### src/rtl/rrf_freelist_manager_pkg.sv
// Shared constants for the rename register file free list.
// Widths of tags, free counts and per-cycle allocation numbers.
package rrf_freelist_manager_pkg;

    localparam int RRF_NUM     = 64;
    localparam int RRF_SEL     = 6;
    localparam int ALLOC_NUM_W = 2;

    typedef logic [RRF_SEL-1:0] rrf_tag_t;
    typedef logic [RRF_SEL:0]   rrf_cnt_t;

    localparam rrf_cnt_t RRF_FULL = rrf_cnt_t'(RRF_NUM);

endpackage

### src/rtl/rrf_freelist_manager.sv
// Circular-buffer free list for RRF entries: allocates up to two tags
// per cycle, frees in commit order and rolls back on mispredict.
module rrf_freelist_manager
    import rrf_freelist_manager_pkg::*;
(
    input  logic                   clk,
    input  logic                   reset,
    input  logic [ALLOC_NUM_W-1:0] req_num_i,
    input  logic                   stall_dp_i,
    input  logic [ALLOC_NUM_W-1:0] com_num_i,
    input  logic                   prmiss_i,
    input  logic [RRF_SEL-1:0]     rrftag_fix_i,
    output logic [RRF_SEL-1:0]     rrftag1_o,
    output logic [RRF_SEL-1:0]     rrftag2_o,
    output logic                   stall_o,
    output logic [RRF_SEL:0]       free_num_o,
    output logic [RRF_SEL-1:0]     rrf_ptr_o,
    output logic [RRF_SEL-1:0]     com_ptr_o,
    output logic                   nextrrfcyc_o
);

    rrf_tag_t rrf_ptr;
    rrf_tag_t com_ptr;
    rrf_cnt_t free_num;
    logic     nextrrfcyc;

    logic [ALLOC_NUM_W-1:0] alloc_num;
    rrf_cnt_t               alloc_ext;
    rrf_cnt_t               req_ext;
    rrf_cnt_t               com_ext;
    rrf_cnt_t               used_num;
    rrf_cnt_t               com_eff;
    rrf_cnt_t               ptr_sum;
    rrf_tag_t               com_ptr_n;
    rrf_tag_t               fix_dist;
    rrf_cnt_t               fix_occ;
    rrf_tag_t               ptr_diff;

    assign req_ext   = rrf_cnt_t'(req_num_i);
    assign com_ext   = rrf_cnt_t'(com_num_i);
    assign stall_o   = req_ext > free_num;
    assign alloc_num = (stall_o || stall_dp_i || prmiss_i) ? '0 : req_num_i;
    assign alloc_ext = rrf_cnt_t'(alloc_num);

    // Commits never free more entries than are live, so an empty
    // list keeps com_ptr still and free_num saturated.
    assign used_num  = RRF_FULL - free_num;
    assign com_eff   = (com_ext > used_num) ? used_num : com_ext;
    assign com_ptr_n = com_ptr + com_eff[RRF_SEL-1:0];

    assign ptr_sum   = {1'b0, rrf_ptr} + alloc_ext;

    // Live entries after recovery span com_ptr_n through the branch.
    assign fix_dist  = rrftag_fix_i - com_ptr_n;
    assign fix_occ   = {1'b0, fix_dist} + 1'b1;

    assign rrftag1_o    = rrf_ptr;
    assign rrftag2_o    = rrf_ptr + 1'b1;
    assign free_num_o   = free_num;
    assign rrf_ptr_o    = rrf_ptr;
    assign com_ptr_o    = com_ptr;
    assign nextrrfcyc_o = nextrrfcyc;

    // Pointer, phase and free-count update; recovery overrides allocation.
    always_ff @(posedge clk) begin
        if (reset) begin
            rrf_ptr    <= '0;
            com_ptr    <= '0;
            free_num   <= RRF_FULL;
            nextrrfcyc <= 1'b0;
        end else if (prmiss_i) begin
            rrf_ptr    <= rrftag_fix_i + 1'b1;
            com_ptr    <= com_ptr_n;
            free_num   <= RRF_FULL - fix_occ;
            nextrrfcyc <= nextrrfcyc ^ (rrftag_fix_i >= rrf_ptr);
        end else begin
            rrf_ptr    <= ptr_sum[RRF_SEL-1:0];
            com_ptr    <= com_ptr_n;
            free_num   <= free_num - alloc_ext + com_eff;
            nextrrfcyc <= nextrrfcyc ^ ptr_sum[RRF_SEL];
        end
    end

    assign ptr_diff = rrf_ptr - com_ptr;

    // Free count and pointer distance must always account for every entry.
    a_occupancy : assert property (@(posedge clk) disable iff (reset)
        (free_num == '0) ? (rrf_ptr == com_ptr)
                         : ((free_num + {1'b0, ptr_diff}) == RRF_FULL));

endmodule

### config.mk
export PLATFORM = asap7
export DESIGN_NAME = rrf_freelist_manager
export DESIGN_NICKNAME = d
export VERILOG_FILES = /design/src/rtl/rrf_freelist_manager_pkg.sv /design/src/rtl/rrf_freelist_manager.sv
export SDC_FILE = /design/constraint.sdc
export NUM_CORES = 1
export LEC_CHECK = 0
export ABC_AREA = 1
export BUFFER_PORTS_ARGS = -buffer_cell BUFx2_ASAP7_75t_R
export CORE_ASPECT_RATIO = 0.9
export CORE_MARGIN = 1
export CORE_UTILIZATION = 35
export CORNER = BC
export CTS_CLUSTER_DIAMETER = 15
export DETAILED_ROUTE_END_ITERATION = 12
export GPL_TIMING_DRIVEN = 0
export PLACE_DENSITY_LB_ADDON = 0.25
export SLEW_MARGIN = 20
export SYNTH_ARGS = -nofsm -noshare
export SYNTH_HDL_FRONTEND = slang
export SYNTH_SLANG_ARGS = --single-unit
### constraint.sdc
# times in ps, capacitances in fF
create_clock -name clk -period 420 [get_ports clk]
set_input_delay 42 -clock clk [delete_from_list [all_inputs] [get_ports clk]]
set_output_delay 42 -clock clk [all_outputs]
set_load 5 [all_outputs]
==> report_table.html, run 1 <==
<table>
<tr><th>Metric</th><th>Value</th></tr>
<tr><th colspan="2">Critical path</th></tr>
<tr><td>CP Data Required Time</td><td>445 ps</td></tr>
<tr><td>Worst Path Arrival</td><td>~420 ps</td></tr>
<tr><td>Kind of end point of the critical path</td><td>flip-flop</td></tr>
<tr><td>Critical path start-end classification</td><td>reg -&gt; reg</td></tr>
<tr><td>Number of cells traversed by the worst register-to-register path</td><td>21</td></tr>
<tr><td>Startpoint type of the worst setup path</td><td>flip-flop</td></tr>
<tr><td>Highest net fanout along the worst path</td><td>5</td></tr>
<tr><td>Launch point of the worst path</td><td>free_num_o[2]$_SDFF_PP0_</td></tr>
<tr><td>Worst flop-to-flop path endpoint</td><td>free_num_o[5]$_SDFF_PP0_</td></tr>
<tr><td>Reg2reg setup slack</td><td>~20 ps</td></tr>
<tr><td>Reg-to-Reg Start</td><td>free_num_o[2]$_SDFF_PP0_</td></tr>
<tr><th colspan="2">Routing</th></tr>
<tr><td>M4 wirelength from detailed routing</td><td>between 30 and 40 um</td></tr>
<tr><td>Count of antenna-violating nets left after detailed routing</td><td>0</td></tr>
<tr><td>Iteration-0 DRC count of the detailed router</td><td>between 40 and 50</td></tr>
<tr><td>Via total after detailed routing</td><td>between 2000 and 2500</td></tr>
<tr><td>Routed wire length per instance</td><td>1.40 um</td></tr>
<tr><td>Remaining design rule violation count</td><td>0</td></tr>
<tr><td>Routed length on M2</td><td>about 210 um</td></tr>
<tr><td>Total M3 wirelength after detailed routing</td><td>approximately 230 um</td></tr>
<tr><td>Detailed-routing iteration count for the pre-antenna-repair pass</td><td>2</td></tr>
<tr><td>Final routed wirelength across all metal layers</td><td>slightly above 500 um</td></tr>
<tr><td>Uppermost layer routed</td><td>M5</td></tr>
<tr><td>Number of vias per cell after detailed routing</td><td>around 5.6</td></tr>
<tr><th colspan="2">Die</th></tr>
<tr><td>Die area</td><td>about 120 um^2</td></tr>
<tr><td>Vertical die dimension</td><td>10.5 um</td></tr>
<tr><td>Initial core utilization</td><td>between 30% and 40%</td></tr>
<tr><td>Placeable core area</td><td>roughly 79 um^2</td></tr>
<tr><td>X dimension of the die</td><td>11.5 um</td></tr>
<tr><td>Number of placement rows</td><td>31</td></tr>
<tr><td>Count of pins on the block boundary</td><td>47</td></tr>
<tr><th colspan="2">STA</th></tr>
<tr><td>Worst slew margin</td><td>80.4%</td></tr>
<tr><td>Count of final setup violators</td><td>0</td></tr>
<tr><td>Worst setup margin</td><td>20.5 ps</td></tr>
<tr><td>Setup repair after global routing missed its margin</td><td>no</td></tr>
<tr><td>Max Slew Vio Count</td><td>0</td></tr>
<tr><td>Post-route fraction of the period consumed by the critical path</td><td>between 90% and 100%</td></tr>
<tr><td>Post-route setup TNS</td><td>0 ps</td></tr>
<tr><td>Achievable frequency</td><td>between 2000 and 3000 MHz</td></tr>
<tr><td>Actual transition at the worst max-transition pin</td><td>62.6 ps</td></tr>
<tr><td>Hold violation total from the final report</td><td>0</td></tr>
<tr><td>Clock skew</td><td>approximately 3 ps</td></tr>
<tr><td>Min Clock Period, post-route</td><td>approximately 400 ps</td></tr>
<tr><th colspan="2">Pwr</th></tr>
<tr><td>Maximum vdd ir drop</td><td>3.15 mV</td></tr>
<tr><td>Reported leakage power</td><td>21.0 nW</td></tr>
<tr><td>Power after layout</td><td>slightly above 0.5 mW</td></tr>
<tr><td>PD cells</td><td>15100 nW/um^2</td></tr>
<tr><th colspan="2">Clocking</th></tr>
<tr><td>Latest clock arrival within the worst-skew pair</td><td>around 35 ps</td></tr>
<tr><td>Largest buffer count on any clock path</td><td>2</td></tr>
<tr><td>Num CTS Buffers</td><td>3</td></tr>
<tr><td>Clock root buffer master</td><td>BUFx2</td></tr>
<tr><td>Clock tree from TritonCTS</td><td>built</td></tr>
<tr><td>CTS H-Tree Depth</td><td>1</td></tr>
<tr><td>Clock tree sinks</td><td>20</td></tr>
<tr><td>Clock slew seen by the registers of the worst setup and hold paths</td><td>25 ps</td></tr>
<tr><th colspan="2">Yosys</th></tr>
<tr><td>Register area share after synthesis</td><td>roughly a fifth</td></tr>
<tr><td>Distinct cell type count of the synthesized netlist</td><td>28</td></tr>
<tr><td>Cell types with the largest area share after synthesis</td><td>DFFHQNx1 21%, XOR2x2 9.6%, NOR2x1 8.3%, INVx1 7.3%, NAND2x1 6.8%</td></tr>
<tr><td>Syn_nets</td><td>between 200 and 300</td></tr>
<tr><td>Cells after synthesis</td><td>250</td></tr>
<tr><td>Warnings, synthesis</td><td>1</td></tr>
<tr><td>Post-Synthesis Mean Instance Area</td><td>around 0.11 um^2</td></tr>
<tr><td>Share of the synthesized area in the top cell type</td><td>20.6%</td></tr>
<tr><td>Number of register bits inferred by synthesis</td><td>20</td></tr>
<tr><td>Most numerous cell types in the synthesized netlist</td><td>47 x INVx1, 27 x NOR2x1, 22 x NAND2x1</td></tr>
<tr><td>Post-Syn Area</td><td>28.3 um^2</td></tr>
<tr><td>Share of flip-flops with an asynchronous set or reset after synthesis</td><td>0%</td></tr>
<tr><td>Leading register cell type out of synthesis</td><td>DFFHQNx1</td></tr>
<tr><td>Most frequent cell after synthesis</td><td>INVx1</td></tr>
<tr><td>Library cell occupying the most area in the post-synthesis netlist</td><td>DFFHQNx1</td></tr>
<tr><th colspan="2">Job</th></tr>
<tr><td>Number of max-capacitance violations reported</td><td>0</td></tr>
<tr><th colspan="2">Final layout</th></tr>
<tr><td>Number of antenna cells inserted</td><td>0</td></tr>
<tr><td>NumNets Final</td><td>roughly 330</td></tr>
<tr><td>Layout Utilization</td><td>between 40% and 50%</td></tr>
<tr><td>Share of post-route cells with drive strength above 1</td><td>a little over two fifths</td></tr>
<tr><td>Non-Filler Instances</td><td>between 300 and 400</td></tr>
<tr><td>Filler instances</td><td>440</td></tr>
<tr><td>Area of the multi-input gates</td><td>18.8 um^2</td></tr>
<tr><td>Area overhead of the layout relative to synthesis</td><td>19.9%</td></tr>
<tr><td>Area taken by flip-flops and latches</td><td>5.86 um^2</td></tr>
<tr><th colspan="2">Global routing</th></tr>
<tr><td>First-pass GRT wire length</td><td>roughly 850 um</td></tr>
<tr><td>Total GRT Usage</td><td>between 5 and 6%</td></tr>
<tr><td>Number of global-route vias before repair</td><td>a little under 2000</td></tr>
<tr><td>Global route total overflow</td><td>0</td></tr>
<tr><td>Pin count of the biggest net entering global routing</td><td>11</td></tr>
<tr><th colspan="2">Placed design</th></tr>
<tr><td>DP Wirelength</td><td>436 um</td></tr>
<tr><td>Port bufs</td><td>46</td></tr>
<tr><td>Placed Cells</td><td>~360</td></tr>
<tr><td>DP Worst Slack</td><td>-17.9 ps</td></tr>
<tr><td>Final GP Congestion</td><td>0.521</td></tr>
<tr><th colspan="2">Run status</th></tr>
<tr><td>Outcome</td><td>finished clean</td></tr>
<tr><th colspan="2">Min path</th></tr>
<tr><td>Tightest Hold Check Type</td><td>in -&gt; reg</td></tr>
<tr><td>Hold Crit Depth</td><td>3</td></tr>
<tr><td>Critical hold path startpoint</td><td>reset</td></tr>
<tr><td>Worst Hold Endpoint</td><td>free_num_o[0]$_SDFF_PP0_</td></tr>
</table>
## metrics by stage
step	hold slack, ps	area [um^2]
2_1_floorplan	46.5	28.3
3_3_place_gp	47.6	33.5
3_5_place_dp	47.8	33.5
4_1_cts	31.5	33.8
5_1_grt	31.8	33.9
6_report	31.3	33.9
## state kept, by name, indices dropped and copies added, names as in the netlist
signal	flops
rrf_ptr_o	6
com_ptr_o	6
nextrrfcyc_o	1
free_num_o	7
## where the power goes
| part | switching (mW) | internal, mW | leakage [nW] | total (mW) |
|---|---|---|---|---|
| registers | 0.0200 | 0.0986 | 3.27 | 0.119 |
| logic | 0.206 | 0.155 | 17.6 | 0.361 |
| clock network | 0.0221 | 0.00981 | 0.130 | 0.0319 |
## kinds of logic (layout without fill, tap and decap cells)
| group | count (synthesis) | after routing | synth area share [%] |
|---|---|---|---|
| simple gates | 69 | 69 | 22.7 |
| flops | 20 | 20 | 20.6 |
| xor+xnor | 21 | 21 | 12.0 |
| fa+ha+maj | 12 | 12 | 7.62 |
| compound gates | 63 | 63 | 24.2 |
| buf+inv | 65 | 116 | 13.0 |
## how the worst max path moves through the flow
stage | end | depth (start not counted)
finish | free_num_o[5]$_SDFF_PP0_ | 21
global route | free_num_o[5]$_SDFF_PP0_ | 21
CTS | free_num_o[5]$_SDFF_PP0_ | 21
detailed placement | free_num_o[6]$_SDFF_PP1_ | 18
global placement | free_num_o[6]$_SDFF_PP1_ | 18
floorplan | free_num_o[6]$_SDFF_PP1_ | 18
## layout make-up
type / instances / area share, %
plain buffers: 13 / 3.91
clock buffers: 3 / 0.644
inverters: 52 / 6.92
multi-input cells: 165 / 55.4
flip-flops and latches: 20 / 17.3
well taps: 62 / 5.33
repair buffers: 48 / 10.6
## repair_timing
item	4_1_cts	5_1_grt
setup buffers	1	1
pin swaps	1	0
hold buffers	0	0
endpoints found under the setup margin	2	1
cloned	0	0
hold endpoints to repair	0	0
resized for setup	0	2
## worst max-delay path: stages (launching register included)
cell      delay [ps]
DFFHQNx1          52
NAND2x1           23
INVx1             14
NAND2x2           11
NOR2x1             9
AOI21x1           16
NOR2x2            18
NAND2x2           13
OAI21x1           19
INVx1             12
NAND2x1           10
FAx1              39
INVx1             19
FAx1              18
INVx1             13
FAx1              15
INVx1             16
MAJx2             19
AO21x1            16
OAI21x1            7
AO21x1            18
AOI21x1            8
## per-layer routing
layer,vias to the layer above,track usage [%]
M7,-,0
M5,0,1.81
M4,34,1.97
M6,0,0
M2,1041,12.2
M3,110,10.1
M1,851,-
## cell usage in the layout, fill, tap and decap left out
cell type	instances
AOI21x1	15
NOR3x1	1
BUFx6f	3
OR4x1	1
OA21x2	15
OA211x2	3
DFFHQNx1	18
FAx1	8
BUFx4f	1
AND2x2	8
AO221x1	1
BUFx3	1
AOI22x1	1
INVx2	5
DFFHQNx2	2
NOR2x1	27
XOR2x1	1
AND3x1	5
AO21x1	12
NAND2x2	3
XOR2x2	17
XNOR2x2	3
NOR2x2	1
INVx1	47
NAND2x1	22
BUFx12f	1
MAJx2	4
BUFx2	58
AND2x4	1
OAI21x1	16
Note: power is estimated with default switching activity, not from simulation.
==> run 2, diff against run 1 <==
--- a/config.mk
+++ b/config.mk
@@ -14,7 +14,7 @@
 export CTS_CLUSTER_DIAMETER = 15
 export DETAILED_ROUTE_END_ITERATION = 12
 export GPL_TIMING_DRIVEN = 0
-export PLACE_DENSITY_LB_ADDON = 0.25
+export PLACE_DENSITY = 0.58
 export SLEW_MARGIN = 20
 export SYNTH_ARGS = -nofsm -noshare
 export SYNTH_HDL_FRONTEND = slang
==> run 2 against run 1 <==
Net effect:
- register-to-register slack gained 5 ps
- largest power group unchanged
- final cell count increased by 0.55%
- cell area up 0.39%
- largest cell class unchanged
- flip-flop and latch count unchanged
- sequential share of layout area barely moved
- clock skew is 0.44 ps lower
- worst hold slack better by 0.25 ps
- wire length is 1.4% higher
- global-route usage hardly changed
- critical path type unchanged
- critical endpoint unchanged
- clock power barely moved
- worst setup slack better by 5.2 ps
==> report_table.html, run 2 (synthesized netlist as in run 1, its figures left out) <==
<table>
<tr><th>Metric</th><th>Value</th></tr>
<tr><th colspan="2">Die</th></tr>
<tr><td>Placeable core area</td><td>about 79 um^2</td></tr>
<tr><td>Die area</td><td>121 um^2</td></tr>
<tr><td>Vertical die dimension</td><td>10.5 um</td></tr>
<tr><td>Initial core utilization</td><td>around 36%</td></tr>
<tr><td>Count of pins on the block boundary</td><td>47</td></tr>
<tr><td>X dimension of the die</td><td>around 11 um</td></tr>
<tr><td>Number of placement rows</td><td>31</td></tr>
<tr><th colspan="2">Final layout</th></tr>
<tr><td>Highest-count cells in the layout ignoring fill and taps</td><td>58 x BUFx2, 47 x INVx1, 27 x NOR2x1, 22 x NAND2x1</td></tr>
<tr><td>Area overhead of the layout relative to synthesis</td><td>20.4%</td></tr>
<tr><td>Layout Utilization</td><td>43.1%</td></tr>
<tr><td>Most common cell after layout, fill and taps aside</td><td>BUFx2</td></tr>
<tr><td>Filler instances</td><td>about 450</td></tr>
<tr><td>Number of antenna cells inserted</td><td>0</td></tr>
<tr><td>NumNets Final</td><td>327</td></tr>
<tr><td>Number of flip-flops under the largest register name</td><td>7</td></tr>
<tr><td>Share of post-route cells with drive strength above 1</td><td>a little over two fifths</td></tr>
<tr><td>Cell area after layout</td><td>34.1 um^2</td></tr>
<tr><th colspan="2">STA</th></tr>
<tr><td>Clock skew</td><td>2.48 ps</td></tr>
<tr><td>Setup repair after global routing missed its margin</td><td>no</td></tr>
<tr><td>Min Clock Period, post-route</td><td>394 ps</td></tr>
<tr><td>Post-route setup TNS</td><td>0 ps</td></tr>
<tr><td>Hold Worst Slack</td><td>~32 ps</td></tr>
<tr><td>Post-route fraction of the period consumed by the critical path</td><td>between 90% and 100%</td></tr>
<tr><td>Achievable frequency</td><td>~2500 MHz</td></tr>
<tr><td>Actual transition at the worst max-transition pin</td><td>60.4 ps</td></tr>
<tr><td>Hold violation total from the final report</td><td>0</td></tr>
<tr><td>Count of final setup violators</td><td>0</td></tr>
<tr><td>Worst slew margin</td><td>81.1%</td></tr>
<tr><td>Max Slew Vio Count</td><td>0</td></tr>
<tr><th colspan="2">Critical path</th></tr>
<tr><td>Worst Path Arrival</td><td>~420 ps</td></tr>
<tr><td>Startpoint type of the worst setup path</td><td>flip-flop</td></tr>
<tr><td>CP Data Required Time</td><td>~450 ps</td></tr>
<tr><td>Kind of end point of the critical path</td><td>flip-flop</td></tr>
<tr><td>Critical path start-end classification</td><td>reg -&gt; reg</td></tr>
<tr><td>Highest net fanout along the worst path</td><td>5</td></tr>
<tr><td>Number of cells traversed by the worst register-to-register path</td><td>21</td></tr>
<tr><th colspan="2">Global routing</th></tr>
<tr><td>Number of global-route vias before repair</td><td>2021</td></tr>
<tr><td>Pin count of the biggest net entering global routing</td><td>11</td></tr>
<tr><td>First-pass GRT wire length</td><td>858 um</td></tr>
<tr><td>Global route total overflow</td><td>0</td></tr>
<tr><td>Total GRT Usage</td><td>between 5 and 6%</td></tr>
<tr><th colspan="2">Routing</th></tr>
<tr><td>Remaining design rule violation count</td><td>0</td></tr>
<tr><td>Via total after detailed routing</td><td>slightly above 2000</td></tr>
<tr><td>Total M3 wirelength after detailed routing</td><td>235 um</td></tr>
<tr><td>Number of vias per cell after detailed routing</td><td>approximately 5.6</td></tr>
<tr><td>Iteration-0 DRC count of the detailed router</td><td>17</td></tr>
<tr><td>Routed length on M2</td><td>roughly 220 um</td></tr>
<tr><td>Count of antenna-violating nets left after detailed routing</td><td>0</td></tr>
<tr><td>M4 wirelength from detailed routing</td><td>32 um</td></tr>
<tr><td>Final routed wirelength across all metal layers</td><td>517 um</td></tr>
<tr><td>Detailed-routing iteration count for the pre-antenna-repair pass</td><td>3</td></tr>
<tr><td>Routed wire length per instance</td><td>1.42 um</td></tr>
<tr><th colspan="2">Clocking</th></tr>
<tr><td>Hold-fix buffer count after cts</td><td>0</td></tr>
<tr><td>Clock slew seen by the registers of the worst setup and hold paths</td><td>~25 ps</td></tr>
<tr><td>Latest clock arrival within the worst-skew pair</td><td>roughly 34 ps</td></tr>
<tr><td>Clock root buffer master</td><td>BUFx2</td></tr>
<tr><td>Clock tree from TritonCTS</td><td>built</td></tr>
<tr><td>Largest buffer count on any clock path</td><td>2</td></tr>
<tr><td>Num CTS Buffers</td><td>3</td></tr>
<tr><td>CTS H-Tree Depth</td><td>1</td></tr>
<tr><td>Clock tree sinks</td><td>20</td></tr>
<tr><th colspan="2">Job</th></tr>
<tr><td>Number of max-capacitance violations reported</td><td>0</td></tr>
<tr><th colspan="2">Placed design</th></tr>
<tr><td>Final GP Congestion</td><td>0.516</td></tr>
<tr><td>Port bufs</td><td>46</td></tr>
<tr><td>DP Wirelength</td><td>around 440 um</td></tr>
<tr><td>Cell area after placement</td><td>between 30 and 40 um^2</td></tr>
<tr><th colspan="2">Pwr</th></tr>
<tr><td>Reported leakage power</td><td>21.1 nW</td></tr>
<tr><td>PD cells</td><td>between 15000 and 20000 nW/um^2</td></tr>
<tr><td>Maximum vdd ir drop</td><td>roughly 2.6 mV</td></tr>
<tr><th colspan="2">Run status</th></tr>
<tr><td>Outcome</td><td>finished clean</td></tr>
<tr><th colspan="2">Min path</th></tr>
<tr><td>Tightest Hold Check Type</td><td>in -&gt; reg</td></tr>
<tr><td>Hold Crit Depth</td><td>3</td></tr>
</table>
[run 2: cell count changes in the layout (fill, tap and decap cells not counted)]
cell | previous run | this run
BUFx3 | 1 | 4
DFFHQNx2 | 2 | 3
BUFx6f | 3 | 2
DFFHQNx1 | 18 | 17
[run 2: per-layer routing]
layer  GRT usage [%]  share of wire [%]  up-vias
M5              1.85                5.2        0
M4              1.94                6.2       36
M2              11.9                 43     1068
M1                 -                  -      856
M7                 0                  0        -
M3              10.5                 45       84
M6                 0                  0        0
[run 2: path summary, 6_finish.rpt]
path	start	slack (ps)	end
setup reg to reg	free_num_o[2]$_SDFF_PP0_	26	free_num_o[5]$_SDFF_PP0_
hold reg to reg	nextrrfcyc_o$_SDFF_PP0_	49	nextrrfcyc_o$_SDFF_PP0_
hold / removal	reset	32	free_num_o[0]$_SDFF_PP0_
setup / recovery	free_num_o[2]$_SDFF_PP0_	26	free_num_o[5]$_SDFF_PP0_
[run 2: layout make-up]
class / count / area (um^2) / share of cell area, %
Timing Repair Buffer: 50 / 3.70 / 10.9
Inverter: 52 / 2.35 / 6.89
Sequential cell: 20 / 5.88 / 17.2
Multi-Input combinational cell: 165 / 18.8 / 55.2
Tap cell: 62 / 1.81 / 5.31
Clock buffer: 3 / 0.219 / 0.642
Buffer: 13 / 1.33 / 3.89
[run 2: metrics by stage]
step / total power, mW / instances / setup WS, ps
final: 0.515 / 365 / 25.7
after global routing: 0.537 / 365 / 2.94
after CTS: 0.513 / 363 / 12.8
after global placement: 0.474 / 358 / -12.5
after detailed placement: 0.476 / 358 / -18.0
after floorplan: 0.429 / 250 / 8.89
[run 2: repair_timing]
item                                    CTS  global route
pin swaps                                 0             0
setup buffers                             2             2
resized for setup                         0             3
endpoints found under the setup margin    2             1
[run 2: worst max-delay path: stages (launching register included)]
cell	delay, ps
DFFHQNx2	51
NAND2x1	20
INVx1	13
NAND2x2	11
NOR2x1	9
AOI21x1	17
NOR2x2	18
NAND2x2	13
OAI21x1	19
INVx1	12
NAND2x1	10
FAx1	39
INVx1	18
FAx1	18
INVx1	13
FAx1	14
INVx1	16
MAJx2	19
AO21x1	16
OAI21x1	8
AO21x1	18
AOI21x1	8
[run 2: where the power goes]
group | internal (mW) | switching (mW)
Clock | 0.00981 | 0.0220
Sequential | 0.0991 | 0.0199
Combinational | 0.157 | 0.207
